### src/rtl/uart_rx_core.sv
// uart_rx_core: 16x-oversampled UART receiver with 3-sample majority vote and a one-word holding register.
// Latency: rx_empty falls on the UCLK edge after the final stop-bit sample tick.
// Backpressure: none on the line; a frame completing while the holding register is full is dropped and flags overrun_err.
//
// Ports: UCLK receive clock; reset_n async active-low reset; rx async serial input (idle high);
//   rd_uart pops the holding register and acknowledges the sticky error flags;
//   R_data/rx_empty holding register; frame_err/overrun_err sticky status; rx_busy frame in progress.
// Build option: define UART_RX_PARITY_EN to add an even-parity bit and the parity_err port.
module uart_rx_core #(
  parameter int DATA_WIDTH = 8,
  parameter int DIVISOR    = 54,
  parameter int OVERSAMPLE = 16
) (
  input  logic                  UCLK,
  input  logic                  reset_n,
  input  logic                  rx,
  input  logic                  rd_uart,
  output logic [DATA_WIDTH-1:0] R_data,
  output logic                  rx_empty,
  output logic                  frame_err,
  output logic                  overrun_err,
`ifdef UART_RX_PARITY_EN
  output logic                  parity_err,
`endif
  output logic                  rx_busy
);

  localparam int SW = $clog2(OVERSAMPLE);
  localparam int NW = $clog2(DATA_WIDTH + 1);
  localparam int TW = (DIVISOR > 1) ? $clog2(DIVISOR) : 1;

  localparam logic [SW-1:0] S_HALF = SW'(OVERSAMPLE / 2 - 1);
  localparam logic [SW-1:0] S_SMP0 = SW'(OVERSAMPLE - 3);
  localparam logic [SW-1:0] S_SMP1 = SW'(OVERSAMPLE - 2);
  localparam logic [SW-1:0] S_LAST = SW'(OVERSAMPLE - 1);
  localparam logic [NW-1:0] N_LAST = NW'(DATA_WIDTH - 1);
  localparam logic [TW-1:0] T_LAST = TW'(DIVISOR - 1);

`ifdef UART_RX_PARITY_EN
  typedef enum logic [2:0] {S_IDLE, S_START, S_DATA, S_PARITY, S_STOP} state_t;
`else
  typedef enum logic [2:0] {S_IDLE, S_START, S_DATA, S_STOP} state_t;
`endif

  state_t                state;
  logic                  rx_meta, rx_sync;
  logic [TW-1:0]         tick_cnt;
  logic                  tick;
  logic [SW-1:0]         s_cnt;
  logic [NW-1:0]         n_cnt;
  logic [1:0]            smp;
  logic                  maj;
  logic                  brk;
  logic [DATA_WIDTH-1:0] shreg;
`ifdef UART_RX_PARITY_EN
  logic                  par_bit;
`endif

  // Two-flop synchronizer; resets to the idle line level so reset never looks like a start bit.
  always_ff @(posedge UCLK or negedge reset_n) begin
    if (!reset_n) begin
      rx_meta <= 1'b1;
      rx_sync <= 1'b1;
    end else begin
      rx_meta <= rx;
      rx_sync <= rx_meta;
    end
  end

  always_ff @(posedge UCLK or negedge reset_n) begin
    if (!reset_n)                tick_cnt <= '0;
    else if (tick_cnt == T_LAST) tick_cnt <= '0;
    else                         tick_cnt <= tick_cnt + TW'(1);
  end

  assign tick = (tick_cnt == T_LAST);

  // Third vote is the live sample taken on the closing tick of the bit.
  assign maj = (smp[1] & smp[0]) | (smp[1] & rx_sync) | (smp[0] & rx_sync);

  always_ff @(posedge UCLK or negedge reset_n) begin
    if (!reset_n) begin
      state       <= S_IDLE;
      s_cnt       <= '0;
      n_cnt       <= '0;
      smp         <= '0;
      brk         <= 1'b0;
      shreg       <= '0;
      R_data      <= '0;
      rx_empty    <= 1'b1;
      frame_err   <= 1'b0;
      overrun_err <= 1'b0;
      rx_busy     <= 1'b0;
`ifdef UART_RX_PARITY_EN
      par_bit     <= 1'b0;
      parity_err  <= 1'b0;
`endif
    end else begin
      // Any read acknowledges the error flags; only a non-empty register is popped.
      // Frame completion below is written later so a same-cycle load wins.
      if (rd_uart) begin
        frame_err   <= 1'b0;
        overrun_err <= 1'b0;
`ifdef UART_RX_PARITY_EN
        parity_err  <= 1'b0;
`endif
        if (!rx_empty) rx_empty <= 1'b1;
      end

      case (state)
        S_IDLE: begin
          if (!rx_sync) begin
            state   <= S_START;
            s_cnt   <= '0;
            rx_busy <= 1'b1;
          end
        end

        S_START: begin
          if (tick) begin
            if (s_cnt == S_HALF) begin
              s_cnt <= '0;
              if (!rx_sync) begin
                state <= S_DATA;
                n_cnt <= '0;
              end else begin
                state   <= S_IDLE;
                rx_busy <= 1'b0;
              end
            end else begin
              s_cnt <= s_cnt + SW'(1);
            end
          end
        end

        S_DATA: begin
          if (tick) begin
            if (s_cnt == S_SMP0) smp[1] <= rx_sync;
            if (s_cnt == S_SMP1) smp[0] <= rx_sync;
            if (s_cnt == S_LAST) begin
              shreg <= {maj, shreg[DATA_WIDTH-1:1]};
              s_cnt <= '0;
              n_cnt <= n_cnt + NW'(1);
              if (n_cnt == N_LAST) begin
`ifdef UART_RX_PARITY_EN
                state <= S_PARITY;
`else
                state <= S_STOP;
`endif
              end
            end else begin
              s_cnt <= s_cnt + SW'(1);
            end
          end
        end

`ifdef UART_RX_PARITY_EN
        S_PARITY: begin
          if (tick) begin
            if (s_cnt == S_SMP0) smp[1] <= rx_sync;
            if (s_cnt == S_SMP1) smp[0] <= rx_sync;
            if (s_cnt == S_LAST) begin
              par_bit <= maj;
              s_cnt   <= '0;
              state   <= S_STOP;
            end else begin
              s_cnt <= s_cnt + SW'(1);
            end
          end
        end
`endif

        S_STOP: begin
          if (brk) begin
            // Break: wait for the line to return high so a held-low line is not read as a new start.
            if (rx_sync) begin
              brk     <= 1'b0;
              state   <= S_IDLE;
              rx_busy <= 1'b0;
            end
          end else if (tick) begin
            if (s_cnt == S_SMP0) smp[1] <= rx_sync;
            if (s_cnt == S_SMP1) smp[0] <= rx_sync;
            if (s_cnt == S_LAST) begin
              s_cnt <= '0;
              if (maj) begin
                state   <= S_IDLE;
                rx_busy <= 1'b0;
                if (rx_empty || rd_uart) begin
                  R_data   <= shreg;
                  rx_empty <= 1'b0;
`ifdef UART_RX_PARITY_EN
                  if ((^shreg) != par_bit) parity_err <= 1'b1;
`endif
                end else begin
                  overrun_err <= 1'b1;
                end
              end else begin
                frame_err <= 1'b1;
                brk       <= 1'b1;
              end
            end else begin
              s_cnt <= s_cnt + SW'(1);
            end
          end
        end

        default: begin
          state   <= S_IDLE;
          rx_busy <= 1'b0;
        end
      endcase
    end
  end

endmodule

### config.mk
export PLATFORM = asap7
export DESIGN_NAME = uart_rx_core
export DESIGN_NICKNAME = d
export VERILOG_FILES = /design/src/rtl/uart_rx_core.sv
export SDC_FILE = /design/constraint.sdc
export NUM_CORES = 1
export LEC_CHECK = 0
export BUFFER_PORTS_ARGS = -buffer_cell BUFx2_ASAP7_75t_R
export CAP_MARGIN = 40
export CORE_UTILIZATION = 48
export CORNER = BC
export DETAILED_ROUTE_END_ITERATION = 10
export GPL_TIMING_DRIVEN = 0
export PLACE_DENSITY = 0.68
export SLEW_MARGIN = 20
export SYNTH_ARGS = -nofsm -noshare
export SYNTH_HDL_FRONTEND = slang
export SYNTH_SLANG_ARGS = --single-unit
### constraint.sdc
# times in ps, capacitances in fF
create_clock -name UCLK -period 335 [get_ports UCLK]
set_clock_uncertainty 20 [all_clocks]
set_input_delay 33.5 -clock UCLK [delete_from_list [all_inputs] [get_ports UCLK]]
set_output_delay 33.5 -clock UCLK [all_outputs]
set_load 2 [all_outputs]
==> impl_metrics.py, run 1 <==
metrics = {
    "run_status": {
        "status": "finished, violations left",
        "failed_checks": "negative hold slack",
    },
    "clock_network": {
        "cts_buffers": 5,
        "cts.sinks": 41,
        "cts_max_path_buffers": 2,
        "cts_root_buf": "BUFx2",
        "cts-htree-levels": 2,
        "clkTransAtPathRegs_ps": 33,
        "cts_tree": "done",
        "ctsResizeCount": 0,
        "insertion_delay_ps": 42,
    },
    "sta": {
        "rsz0062_at_grt": "false",
        "whs_ps": -0.109,
        "fin_tns_setup_ps": 0,
        "period_share_pct": 78.5,
        "slew_headroom_pct": 55.9,
        "max_freq_mhz": 3800,
        "maxSlewViolCount": 0,
        "worst_slew_pin_slew_ps": 141,
        "hold_violations": 1,
        "setup_viol": 0,
        "finalCriticalPeriod_ps": 263,
    },
    "global_routing": {
        "grt_max_degree": 42,
        "track_usage_pct": 6.63,
        "use_m3_pct": 12.6,
        "grt_pass1_wl_um": 877,
        "use_m2_pct": 16.0,
        "grt_pass1_vias": 1990,
        "use_m4_pct": 2.06,
        "grt-busiest-layer": "M2",
        "grt_overflow": 0,
    },
    "placement": {
        "hpwlAfterDp_um": 372,
        "port-buffer-count": 15,
        "placed_cell_area_um2": 36.8,
        "gp_congestion": 0.543,
    },
    "critical_path": {
        "critPathLaunchType": "register",
        "crit_path_start": "tick_cnt[0]$_DFF_PN0_",
        "crit_type": "reg2reg",
        "slowest_delay_ps": 63,
        "arrival_ps": 272,
        "cp_slowest_cell": "DFFASRHQNx1",
        "critPathCaptureType": "register",
        "crit_family": "simple AND/OR/NAND/NOR gates",
        "rr_startpoint": "tick_cnt[0]$_DFF_PN0_",
        "path_max_fanout": 8,
        "worst-endpoint-required_ps": 344,
        "path_buf_inv": 1,
        "crit_chain": "OR3x1 -> OR4x1 -> BUFx2 -> AOI221x1 -> AND4x1 -> AO221x1",
    },
    "route": {
        "antenna_left": 0,
        "wl_um": 517,
        "vias": 2220,
        "dr.pass1.iters": 3,
        "drc": 0,
        "wire_per_inst_um": 1.47,
        "vias_per_cell": 6.31,
        "drt_iter0_markers": 48,
    },
    "pwr": {
        "total_power_mw": 0.235,
        "ir_drop_mv": 2.29,
        "power_density_nw_per_um2": 6150,
        "p_leak_nw": 19.9,
    },
    "floorplanning": {
        "design.die.area_um2": 104,
        "dieHeight_um": 10.2,
        "core_um2": 66.0,
        "rows": 30,
        "die_w_um": 10.2,
        "io_pins": 16,
        "start_util_pct": 48.8,
    },
    "logic_synthesis": {
        "synthCells": 221,
        "synth_warnings": 1,
        "synth.avg_cell_area_um2": 0.146,
        "synth-seq-area-share_pct": 48.2,
        "netlist_area_um2": 32.3,
        "ys_ff_latch": 41,
        "ys_types": 33,
    },
    "finish": {
        "layout.nets": 295,
        "diodes": 0,
        "layout-drive-gt1-share_pct": 27.7,
        "fin_area_um2": 38.3,
        "synthToLayoutAreaGrowth_pct": 18.8,
        "mostFrequentLayoutCells": "DFFASRHQNx1 (41), TIEHIx1 (41), BUFx2 (35), INVx1 (27), AOI21x1 (22)",
        "n_fill_cell": 395,
        "seqCellArea_um2": 15.5,
        "multiInputGateArea_um2": 14.5,
    },
    "job": {
        "drv_cap": 0,
    },
    "worst_hold_path": {
        "hp-class": "in2async",
    },
}
==> final timing paths <==
check                      slack (ps)                   end  cells past startpoint
min reg2reg                        12     rx_sync$_DFF_PN1_                      1
min                              -0.1  state[1]$_DFFE_PN0P_                      2
max                                72  s_cnt[3]$_DFFE_PN0P_                      6
min in group UCLK                   4     rx_meta$_DFF_PN1_                      4
max reg2reg                        72  s_cnt[3]$_DFFE_PN0P_                      6
max in group asynchronous         229     rx_sync$_DFF_PN1_                      2
==> synthesized netlist by cell type <==
library cell  instances  share of area (%)
BUFx2                 7                1.6
TIEHIx1               1               0.14
DFFASRHQNx1          41                 48
NOR2x1               11                3.0
AOI221x1              1               0.63
OR3x1                15                4.1
OR5x1                 3                1.1
MAJx2                 1               0.41
OR4x1                10                3.2
BUFx3                 2               0.54
OAI22x1               1               0.45
AOI21x1              22                8.0
AND3x1                4                1.1
AO21x1                7                1.9
OA22x2                1               0.45
OA21x2                9                2.8
AO22x1                1               0.41
NAND2x1              13                3.5
AND2x2               21                5.7
NOR3x1                1               0.50
AO221x1               1               0.45
AOI211x1              2                1.1
BUFx6f                1               0.45
OAI21x1               4                1.4
XOR2x2                1               0.50
XNOR2x2               1               0.50
INVx1                27                3.7
BUFx4f                1               0.36
AO32x1                2               0.72
AND4x1                1               0.32
AOI22x1               3                1.4
OA211x2               2               0.72
OR2x2                 3               0.81
==> cell type report <==
class                           count  area share (%)
Buffer                             11            2.47
Inverter                           27            3.08
Tie cell                           41            4.68
Clock inverter                      3            1.33
Clock buffer                        5           0.952
Tap cell                           60            4.57
Multi-Input combinational cell    141            38.0
Timing Repair Buffer               23            4.38
Sequential cell                    41            40.6
==> worst reg2reg max path, stage by stage (launching register included) <==
cell         delay, ps
DFFASRHQNx1         63
OR3x1               37
OR4x1               29
BUFx2               23
AOI221x1            38
AND4x1              26
AO221x1             15
==> routing by layer <==
metal	vias to the layer above	wire [um]
M5	0	10
M3	124	247
M4	14	48
M2	1234	211
M7	-	0
M1	848	-
M6	0	0
==> kinds of logic (layout without fill, tap and decap cells) <==
logic type               count (synthesis)  count (layout)  synth area share (%)
buffers and inverters                   38              69                  6.60
AO/OA/AOI/OAI                           56              56                  20.4
AND/OR/NAND/NOR                         82              82                  23.2
adder cells (fa/ha/maj)                  1               1                 0.407
XOR/XNOR                                 2               2                 0.995
flip-flops                              41              41                  48.2
other                                    1              41                 0.136
==> registers in the layout, summed over array words and instances, names as in the netlist, 2 cells and up <==
signal	count
R_data	8
shreg	8
tick_cnt	6
n_cnt	4
s_cnt	4
smp	2
state	2
==> through the flow <==
stage          hold WS, ps  utilization (%)  std cells  worst slack, ps
5_1_grt               1.53             58.0        352             64.1
3_3_place_gp          11.2             55.8        336             78.3
4_1_cts               2.10             58.0        352             71.0
3_5_place_dp          11.1             55.8        336             77.2
6_report            -0.109             58.0        352             71.9
2_1_floorplan        -12.3                -        261             90.5
==> report_power, final <==
part           internal (mW)  switching [mW]
clock                 0.0286          0.0722
sequential             0.122        0.000156
combinational        0.00272          0.0102
total                  0.153          0.0825
==> what timing repair did <==
| item | CTS | global route |
|---|---|---|
| setup buffers | 0 | 0 |
| hold buffers | 8 | 0 |
| hold endpoints to repair | 42 | 0 |
Power figures use the tool's default switching activity.
==> run 2, diff against run 1 <==
Clock period 335 ps to 275 ps, I/O delays scaled along.
==> run 2 against run 1 <==
- the flow now finishes without violations
- clock power rose by 22%
- total power rose by 22%
- register-to-register slack got worse by 60 ps
- fmax barely moved
- hold slack improved by 0.49 ps
- combinational power rose by 27%
- largest cell class unchanged
- die area did not move
- utilization rose by 0.22 points
- critical path depth did not move
- final cell count rose by 0.57%
- count of clock-buffer cells in the layout did not move
- flip-flop and latch count did not move
==> impl_metrics.py, run 2 (synthesis results as in run 1) <==
metrics = {
    "pwr": {
        "power_density_nw_per_um2": 7480,
        "p_leak_nw": 20.0,
        "ir_drop_mv": 2.79,
    },
    "sta": {
        "period_share_pct": 95.7,
        "max_freq_mhz": 3800,
        "rsz0062_at_grt": "false",
        "setup_viol": 0,
        "fin_tns_setup_ps": 0,
        "finalCriticalPeriod_ps": 263,
        "hold_violations": 0,
        "worst_slew_pin_slew_ps": 129,
        "slew_headroom_pct": 59.8,
        "maxSlewViolCount": 0,
    },
    "critical_path": {
        "rr_startpoint": "tick_cnt[0]$_DFF_PN0_",
        "arrival_ps": 272,
        "critPathLaunchType": "register",
        "critPathCaptureType": "register",
        "path_max_fanout": 8,
        "ff2ff_path_depth": 6,
        "worst-endpoint-required_ps": 284,
        "crit_path_start": "tick_cnt[0]$_DFF_PN0_",
        "crit_type": "reg2reg",
    },
    "finish": {
        "synthToLayoutAreaGrowth_pct": 19.2,
        "layout-drive-gt1-share_pct": 28.2,
        "layout.nets": 297,
        "fin_area_um2": 38.4,
        "final_cells": 354,
        "final_util_pct": 58.2,
        "top_regs": "R_data (8), shreg (8), tick_cnt (6)",
        "diodes": 0,
        "mostFrequentLayoutCells": "DFFASRHQNx1 (41), TIEHIx1 (41), BUFx2 (37), INVx1 (27), AOI21x1 (22)",
    },
    "placement": {
        "placed_cell_area_um2": 36.8,
        "hpwlAfterDp_um": 372,
        "gp_congestion": 0.543,
        "port-buffer-count": 15,
        "dp.cells": 336,
    },
    "route": {
        "antenna_left": 0,
        "dr.pass1.iters": 3,
        "vias": 2208,
        "drc": 0,
        "vias_per_cell": 6.24,
        "wl_m3_um": 251,
        "wire_per_inst_um": 1.47,
        "wl_m2_um": 221,
        "wl_um": 520,
        "drt_iter0_markers": 45,
        "m4WireLength_um": 38,
    },
    "clock_network": {
        "cts_buffers": 5,
        "cts_root_buf": "BUFx2",
        "cts-htree-levels": 2,
        "cts_tree": "done",
        "insertion_delay_ps": 42,
        "hold_buffers": 10,
        "cts_max_path_buffers": 2,
        "ctsResizeCount": 0,
        "clkTransAtPathRegs_ps": 33,
        "cts_setup_buffers": 0,
        "cts.sinks": 41,
    },
    "floorplanning": {
        "io_pins": 16,
        "rows": 30,
        "core_um2": 66.0,
        "design.die.area_um2": 104,
        "dieHeight_um": 10.2,
        "die_w_um": 10.2,
        "start_util_pct": 48.8,
    },
    "worst_hold_path": {
        "hp-class": "in2async",
    },
    "run_status": {
        "status": "finished clean",
    },
    "global_routing": {
        "grt_pass1_wl_um": 886,
        "grt_max_degree": 37,
        "grt_overflow": 0,
        "track_usage_pct": 6.69,
        "grt_pass1_vias": 2007,
    },
    "job": {
        "drv_cap": 0,
    },
}
run 2: cell count changes in the layout (fill, tap and decap cells not counted):
cell,previous run,this run
BUFx2,35,37
run 2: metal layers:
layer | global-route usage [%] | part of all wire [%]
M4 | 2.02 | 7.3
M3 | 12.7 | 48
M6 | 0 | 0
M7 | 0 | 0
M5 | 1.89 | 1.7
M2 | 16.2 | 43
run 2: area by class of cell:
| type | count | area [um^2] |
|---|---|---|
| Timing Repair Buffer | 25 | 1.82 |
| Multi-Input combinational cell | 141 | 14.5 |
| Inverter | 27 | 1.18 |
| Tap cell | 60 | 1.75 |
| Tie cell | 41 | 1.79 |
| Clock buffer | 5 | 0.365 |
| Sequential cell | 41 | 15.5 |
| Fill cell | 398 | 27.6 |
| Buffer | 11 | 0.948 |
| Clock inverter | 3 | 0.510 |
run 2: stage by stage:
| step | hold WS [ps] | worst slack, ps | power [mW] |
|---|---|---|---|
| 2_1_floorplan | -18.3 | 30.5 | 0.161 |
| 3_3_place_gp | 8.60 | 18.3 | 0.167 |
| 3_5_place_dp | 8.62 | 17.2 | 0.167 |
| 4_1_cts | 2.62 | 11.0 | 0.288 |
| 5_1_grt | 1.30 | 3.79 | 0.295 |
| 6_report | 0.382 | 11.7 | 0.288 |
run 2: worst max-delay path, cell delays in order, from the launching register on:
cell and delay (ps):
DFFASRHQNx1 63, OR3x1 37, OR4x1 28, BUFx2 23
AOI221x1 37, AND4x1 26, AO221x1 15
run 2: worst paths after layout:
path                                   endpoint  slack (ps)
max                        s_cnt[3]$_DFFE_PN0P_          12
min reg2reg                   rx_sync$_DFF_PN1_          12
max reg2reg                s_cnt[3]$_DFFE_PN0P_          12
min in group UCLK            rx_empty$_DFF_PN1_           4
min                         frame_err$_DFF_PN0_         0.4
max in group asynchronous     rx_meta$_DFF_PN1_         172
run 2: where the power goes:
group          internal (mW)  switching (mW)  total, mW  leakage [nW]
Combinational        0.00381          0.0126     0.0164          15.0
Clock                 0.0348          0.0882      0.123         0.458
Sequential             0.148        0.000192      0.148          4.56
